`config.mk`:
```
export PLATFORM = ihp-sg13g2
export DESIGN_NAME = serial_port
export DESIGN_NICKNAME = d
export VERILOG_FILES = /design/src/rtl/serial_port.sv
export SDC_FILE = /design/constraint.sdc
export NUM_CORES = 1
export LEC_CHECK = 0
export BUFFER_PORTS_ARGS = -buffer_cell sg13g2_buf_2
export CORE_ASPECT_RATIO = 0.75
export CORE_UTILIZATION = 48
export CTS_CLUSTER_SIZE = 7
export DETAILED_ROUTE_END_ITERATION = 8
export HOLD_SLACK_MARGIN = 0.08
export PLACE_DENSITY = 0.69
export SETUP_SLACK_MARGIN = 0.2
export SLEW_MARGIN = 5
export SYNTH_ARGS = -nofsm -noshare
export SYNTH_HDL_FRONTEND = slang
export SYNTH_SLANG_ARGS = --single-unit
```
`constraint.sdc`:
```
create_clock -name clk -period 1.9 [get_ports clk]
set_clock_uncertainty 0.05 [all_clocks]
set_input_delay 0.095 -clock clk [delete_from_list [all_inputs] [get_ports clk]]
set_output_delay 0.095 -clock clk [all_outputs]
set_load 0.01 [all_outputs]
```
`src/rtl/serial_port.sv`:
```
// serial_port: 8N1 UART behind the CPU serial window (data 0xBF00, state 0xBF01).
// Define SERIAL_LOOPBACK_EN to feed the receiver from txd instead of the rxd pin.
module serial_port #(
  parameter int CLKS_PER_BIT = 434
) (
  input  logic       clk,
  input  logic       rst,
  input  logic [1:0] index,
  input  logic       rd_en,
  input  logic       wr_en,
  input  logic [7:0] wr_data,
  input  logic       rxd,
  output logic       txd,
  output logic [7:0] serialPortData,
  output logic [1:0] serialPortState
);

  localparam int CW = $clog2(CLKS_PER_BIT);
  localparam logic [CW-1:0] BIT_END  = CW'(CLKS_PER_BIT - 1);
  localparam logic [CW-1:0] HALF_END = CW'(CLKS_PER_BIT / 2 - 1);

  typedef enum logic [1:0] {
    TX_IDLE, TX_START, TX_DATA, TX_STOP
  } tx_state_t;

  typedef enum logic [2:0] {
    RX_IDLE, RX_START, RX_DATA, RX_STOP, RX_BREAK
  } rx_state_t;

  logic          sel;
  logic          rd_ack;
  logic          tx_accept;
  logic          tx_bit_end;
  logic          tx_ready;
  tx_state_t     tx_state;
  tx_state_t     tx_next;
  logic [CW-1:0] tx_cnt;
  logic [2:0]    tx_idx;
  logic [7:0]    tx_buf;

  logic          rx_in;
  logic [1:0]    rx_sync;
  logic          rx_s;
  rx_state_t     rx_state;
  rx_state_t     rx_next;
  logic [CW-1:0] rx_cnt;
  logic [2:0]    rx_idx;
  logic [7:0]    rx_shreg;
  logic          rx_bit_end;
  logic          rx_half_end;
  logic          rx_cnt_clr;
  logic          rx_shift;
  logic          rx_done;
  logic [7:0]    rx_hold;
  logic          rx_avail;

  assign sel        = index == 2'b10;
  assign rd_ack     = rd_en && sel;
  assign tx_bit_end = tx_cnt == BIT_END;
  assign tx_ready   = tx_state == TX_IDLE;

  // Accepting in the last STOP cycle gives back-to-back frames
  assign tx_accept = wr_en && sel &&
                     (tx_ready || (tx_state == TX_STOP && tx_bit_end));

  always_ff @(posedge clk or negedge rst) begin
    if (!rst) tx_state <= TX_IDLE;
    else      tx_state <= tx_next;
  end

  always_comb begin
    tx_next = tx_state;
    unique case (tx_state)
      TX_IDLE:  if (tx_accept) tx_next = TX_START;
      TX_START: if (tx_bit_end) tx_next = TX_DATA;
      TX_DATA:  if (tx_bit_end && tx_idx == 3'd7) tx_next = TX_STOP;
      TX_STOP:  if (tx_bit_end) tx_next = tx_accept ? TX_START : TX_IDLE;
      default:  tx_next = TX_IDLE;
    endcase
  end

  always_comb begin
    txd = 1'b1;
    unique case (tx_state)
      TX_START: txd = 1'b0;
      TX_DATA:  txd = tx_buf[tx_idx];
      default:  txd = 1'b1;
    endcase
  end

  always_ff @(posedge clk or negedge rst) begin
    if (!rst) begin
      tx_cnt <= '0;
      tx_idx <= '0;
      tx_buf <= '0;
    end else begin
      if (tx_accept) tx_buf <= wr_data;
      if (tx_ready || tx_bit_end) tx_cnt <= '0;
      else                        tx_cnt <= tx_cnt + 1'b1;
      if (tx_state != TX_DATA) tx_idx <= '0;
      else if (tx_bit_end)     tx_idx <= tx_idx + 1'b1;
    end
  end

`ifdef SERIAL_LOOPBACK_EN
  logic unused_rxd;
  assign unused_rxd = rxd;
  assign rx_in      = txd;
`else
  assign rx_in = rxd;
`endif

  always_ff @(posedge clk or negedge rst) begin
    if (!rst) rx_sync <= 2'b11;
    else      rx_sync <= {rx_sync[0], rx_in};
  end

  assign rx_s        = rx_sync[1];
  assign rx_bit_end  = rx_cnt == BIT_END;
  assign rx_half_end = rx_cnt == HALF_END;

  always_ff @(posedge clk or negedge rst) begin
    if (!rst) rx_state <= RX_IDLE;
    else      rx_state <= rx_next;
  end

  always_comb begin
    rx_next = rx_state;
    unique case (rx_state)
      RX_IDLE:  if (!rx_s) rx_next = RX_START;
      RX_START: if (rx_half_end) rx_next = rx_s ? RX_IDLE : RX_DATA;
      RX_DATA:  if (rx_bit_end && rx_idx == 3'd7) rx_next = RX_STOP;
      RX_STOP:  if (rx_bit_end) rx_next = rx_s ? RX_IDLE : RX_BREAK;
      RX_BREAK: if (rx_s) rx_next = RX_IDLE;
      default:  rx_next = RX_IDLE;
    endcase
  end

  // Counter restarts at mid-start so later samples land mid-bit
  always_comb begin
    rx_cnt_clr = rx_bit_end;
    rx_shift   = 1'b0;
    rx_done    = 1'b0;
    unique case (rx_state)
      RX_IDLE:  rx_cnt_clr = 1'b1;
      RX_BREAK: rx_cnt_clr = 1'b1;
      RX_START: rx_cnt_clr = rx_half_end;
      RX_DATA:  rx_shift   = rx_bit_end;
      RX_STOP:  rx_done    = rx_bit_end && rx_s;
      default:  rx_cnt_clr = 1'b1;
    endcase
  end

  always_ff @(posedge clk or negedge rst) begin
    if (!rst) begin
      rx_cnt   <= '0;
      rx_idx   <= '0;
      rx_shreg <= '0;
    end else begin
      if (rx_cnt_clr) rx_cnt <= '0;
      else            rx_cnt <= rx_cnt + 1'b1;
      if (rx_state != RX_DATA) rx_idx <= '0;
      else if (rx_bit_end)     rx_idx <= rx_idx + 1'b1;
      if (rx_shift) rx_shreg <= {rx_s, rx_shreg[7:1]};
    end
  end

  always_ff @(posedge clk or negedge rst) begin
    if (!rst) begin
      rx_hold  <= '0;
      rx_avail <= 1'b0;
    end else begin
      if (rx_done) rx_hold <= rx_shreg;
      if (rx_done)     rx_avail <= 1'b1;
      else if (rd_ack) rx_avail <= 1'b0;
    end
  end

  assign serialPortData  = rx_hold;
  assign serialPortState = {rx_avail, tx_ready};

endmodule

```
==> metrics, run 1 <==
status finished clean; endpoints failing setup 0; CP cell instances nor2b_2 > and4_1 > nand4_1 > buf_1 > mux2_1; setup bufs post-CTS 0; Final Core Density 0.564; kind of critical path register to register; critical path's slowest cell nand4_1; CTS H-Tree Depth 3; Req. time, crit path roughly 2 ns; area leader, netlist dfrbpq_1; synthesized area per cell 20.3 um2; antenna violations before repair 0; die height 122 um; synth warn 1; post-synth top area share 0.563; Cell Rows 22; post-DR wirelength/cell approximately 23 um; Slew HR 0.849; most common cell in the netlist dfrbpq_1; LEAKAGE 294 nW; Fill cells slightly below 500; Worst-path clk slew about 0.050 ns; hold buffer count at CTS 12; Layout Cells excl Fill 290; final instance area around 5400 um2; number of buffers created by CTS 9; max frequency between 0.6 and 0.7 GHz; sequential share of the synthesized area 0.563; share of power burned in the clock network 0.182; CP max stage delay 0.30 ns; CTS tree done; vias 1,788; post-synth cell types 34; share of cells above drive strength 1 0.138; DRT antenna net count 0; Buffers & Inverters on Critical Path 1; type of the most critical hold path register to register; port bufs 25; # diodes 0; clock latency at the later pin of the worst-skew pair 0.23 ns; flop-to-flop setup slack ~0.43 ns; 1st-iter DRT viols 84; total power 2.21 mW; I/O Pins 26; total core area 9620 um2; Placed Instances 269; Hold WS between 0.1 and 0.15 ns; top_reg_cell synth dfrbpq_1; die width 151 um; pin count of the biggest net entering global routing 9; FF+latch count, synth 56; unrepaired setup endpoints after global routing false; Max Buffers Root-to-Sink 2; worst-margin pin slew around 0.38 ns; final worst slack between 0.4 and 0.5 ns; syn_nets 255; cell count after synthesis 240; combinational share of power 0.054; Data arrival, critical path 1.53 ns; max-cap violation count 0; Int Power 1.88 mW; switch share 0.148; GP Congestion 0.484; CTS root buffer buf_4; setup TNS 0 ns; Pre-Repair DR Iteration Count 4; critical path's top delay family simple AND/OR/NAND/NOR gates; Nets 307; synth-to-layout area growth 11.3%; DRC viols 0; Starting Density 0.506; min Tclk post-route approximately 1.5 ns; worst slack, placed 0.441 ns; largest cells by area after synthesis dfrbpq_1 56%, mux2_1 11%, nor2_1 3.4%; first-pass GRT wire length 11,000 um; Final period util 0.771; Mapped Area 4870 um2; gr usage total 0.0524; Net Sw Power 0.327 mW; crit end category register; peak supply drop 2930 uV; die footprint 18,500 um2; Commonest cells post-synth 56 x dfrbpq_1, 29 x mux2_1, 23 x nor2_1, 14 x a21oi_1; nature of the critical path startpoint register; PwrDens 407 nW/um2; Sequential Power Share 0.764; max-slew violations 0; Fin. Hold Viols 0; CTS Sinks 56; Overflow after GRT 0; max-fanout violation count 0; Worst Path Max Fanout 7; post-DP HPWL 4970 um; Tap Cells 0; placed inst area 5100 um2; vias in the first global route 1,921; post-CTS sizing 0; WL final 6580 um; via/cell ratio ~6
## path summary, 6_finish.rpt
check | startpoint | endpoint | cells past startpoint
setup / recovery | rx_cnt[0] | serialPortData[7] | 5
hold / removal | rx_sync[0] | rx_sync[1] | 0
setup reg to reg | rx_cnt[0] | serialPortData[7] | 5
hold reg to reg | rx_sync[0] | rx_sync[1] | 0
max in group asynchronous | rst | rx_cnt[3] | 4
min in group asynchronous | rst | tx_idx[1] | 2
## cells in the final DEF (no fill, tap or decap), drive strengths merged
cell type,synthesis,layout
a22oi,1,1
or3,1,1
xnor2,8,8
mux4,2,2
and4,3,3
o21ai,7,7
nand2,9,9
a221oi,1,1
and2,5,5
and3,6,6
xor2,9,9
nand3,9,9
inv,8,8
dfrbpq,56,56
nand2b,6,6
or2,3,3
nand3b,3,3
buf,11,49
a21o,1,1
mux2,29,29
or4,1,1
a21oi,15,15
nor2b,7,7
nor3,4,4
nand4,9,9
nor4,3,3
nor2,23,23
dlygate4sd3,0,12
## logic make-up after synthesis
| family | after synthesis | synth area share |
|---|---|---|
| AO/OA/AOI/OAI | 25 | 0.0499 |
| XOR/XNOR | 17 | 0.0507 |
| buffers and inverters | 19 | 0.0317 |
| flip-flops | 56 | 0.563 |
| multiplexers | 31 | 0.124 |
| AND/OR/NAND/NOR | 92 | 0.181 |
## flip-flops by register name (all words and copies together) (netlist names)
signal and flops:
tx_state 2, rx_avail 1, rx_sync 2, tx_cnt 9, rx_state 3, rx_cnt 9, serialPortData 8, tx_buf 8
rx_idx 3, rx_shreg 8, tx_idx 3
## layer usage
| metal | GRT usage | up-vias | wire [um] |
|---|---|---|---|
| Metal1 | - | 986 | - |
| Metal2 | 0.124 | 777 | 3330 |
| Metal3 | 0.0905 | 25 | 3140 |
| Metal4 | 0 | 0 | 113 |
| Metal5 | 0 | - | 0 |
## cell type report
class	count	area, um2	share of cell area
Sequential cell	56	2740	0.506
Clock buffer	9	131	0.0241
Multi-Input combinational cell	165	1970	0.364
Inverter	8	43.5	0.00803
Timing Repair Buffer	52	532	0.0980
## power by group through the flow
stage | Clock [mW] | Sequential, mW | Combinational, mW
2_1_floorplan | 0 | 1.70 | 0.0655
3_3_place_gp | 0 | 1.71 | 0.103
3_5_place_dp | 0 | 1.71 | 0.104
4_1_cts | 0.420 | 1.69 | 0.119
5_1_grt | 0.461 | 1.69 | 0.131
6_report | 0.401 | 1.69 | 0.119
No activity file was read; power rests on OpenSTA's default activity.
==> run 2, diff against run 1 <==
==> constraint.sdc (replaced) <==
create_clock -name clk -period 1.4 [get_ports clk]
set_clock_uncertainty 0.05 [all_clocks]
set_input_delay 0.07 -clock clk [delete_from_list [all_inputs] [get_ports clk]]
set_output_delay 0.07 -clock clk [all_outputs]
set_load 0.01 [all_outputs]
==> run 2 against run 1 <==
  * Die area is the same
  * Worst hold slack gained 0.0039 ns
  * Count of clock-buffer cells in the layout is the same
  * First-iteration DRC count grew 6.0%
  * Sequential power grew 35%
  * Wire length grew 4.8%
  * Cell count grew 5.9%
  * Critical path type is now register to primary output
  * Highest routed layer unchanged
==> metrics, run 2 (synthesis results as in run 1) <==
DRC viols 0; CTS root buffer buf_4; Nets about 320; peak supply drop 7820 uV; Pre-Repair DR Iteration Count 6; Starting Density 0.506; worst slack, placed about 0.093 ns; CTS H-Tree Depth 3; die footprint ~18,000 um2; # diodes 0; total power 3.02 mW; post-DP HPWL roughly 5100 um; total core area about 9600 um2; antenna violations before repair 0; die width 151 um; first-pass GRT wire length approximately 11,000 um; CTS Sinks between 50 and 60; Buffers & Inverters on Critical Path 1; kind of critical path register to primary output; DRT antenna net count 0; Fill cells roughly 500; worst-margin pin slew 0.207 ns; CP cell instances mux4_1 > mux2_1 > nor2_2 > a21oi_1 > buf_2; port bufs 25; 1st-iter DRT viols 89; endpoints failing setup 0; max-slew violations 0; min Tclk post-route 1.15 ns; Data arrival, critical path 1.03 ns; Tap Cells 0; Req. time, crit path 1.28 ns; status finished clean; vias in the first global route 1,970; vias 1,843; max-cap violation count 0; max-fanout violation count 0; placed inst area slightly above 5000 um2; Slew HR 0.918; WL final 6900 um; final instance area 5590 um2; crit end category primary output; gr usage total 0.0541; Fin. Hold Viols 0; max frequency roughly 0.87 GHz; Worst Path Max Fanout 5; type of the most critical hold path register to register; CTS tree done; setup TNS 0 ns; critical path's slowest cell mux4_1; final worst slack 0.254 ns; top flop regs rx_cnt x9, tx_cnt x9; unrepaired setup endpoints after global routing true; Cell Rows 22; CP max stage delay 0.25 ns; LEAKAGE 285 nW; nature of the critical path startpoint register; GP Congestion ~0.48; share of cells above drive strength 1 0.173; Final period util 0.818; I/O Pins 26; number of buffers created by CTS 9; most frequent cells in the layout 53 x dfrbpq_1, 31 x buf_2, 29 x mux2_1; Max Buffers Root-to-Sink 2; PwrDens 541 nW/um2; via/cell ratio 6.00; critical path's top delay family multiplexers; clock latency at the later pin of the worst-skew pair roughly 0.24 ns; die height 122 um; post-DR wirelength/cell 22.5 um; Overflow after GRT 0; pin count of the biggest net entering global routing 9; Worst-path clk slew 0.05 ns; synth-to-layout area growth 14.8%; commonest non-fill, non-tap cell in the layout dfrbpq_1
run 2: changes by cell type in the layout (fill, tap and decap cells not counted), sizes merged:
cell and delta:
buf +17
run 2: what timing repair did:
item	CTS	global route
setup endpoints to repair	17	38
setup buffers	0	10
gates resized for setup	5	6
hold endpoints to repair	14	0
hold buffers	12	0
pin swaps	1	5
run 2: path summary, 6_finish.rpt:
kind	from	endpoint	slack, ns	depth (start not counted)
worst max-delay path	tx_idx[0]	txd	0.25	5
worst min-delay path	rx_sync[0]	rx_sync[1]	0.15	0
worst max register to register	rx_cnt[0]	serialPortData[5]	0.26	5
worst min register to register	rx_sync[0]	rx_sync[1]	0.15	0
max in group asynchronous	rst	rx_sync[1]	0.44	4
min in group asynchronous	rst	tx_buf[7]	0.40	2
run 2: per-layer routing:
| metal | track usage | up-vias | routed length (um) |
|---|---|---|---|
| Metal2 | 0.132 | 808 | 3540 |
| Metal3 | 0.0905 | 17 | 3290 |
| Metal4 | 0 | 0 | 69 |
| Metal1 | - | 1018 | - |
| Metal5 | 0 | - | 0 |
run 2: final cells by class:
| type | count | area (um2) | area share |
|---|---|---|---|
| clock buffers | 9 | 131 | 0.0234 |
| flip-flops and latches | 56 | 2750 | 0.492 |
| multi-input cells | 165 | 1980 | 0.354 |
| inverters | 8 | 43.5 | 0.00779 |
| repair buffers | 69 | 689 | 0.123 |
run 2: power breakdown:
part | switching (mW) | internal, mW
clock | 0.310 | 0.237
combinational | 0.0896 | 0.103
sequential | 0.0545 | 2.23
run 2: through the flow:
step,cells,utilization,hold WS [ns]
2_1_floorplan,240,-,0.0708
3_3_place_gp,276,0.535,0.137
3_5_place_dp,276,0.535,0.138
4_1_cts,297,0.570,0.153
5_1_grt,307,0.581,0.167
6_report,307,0.581,0.152
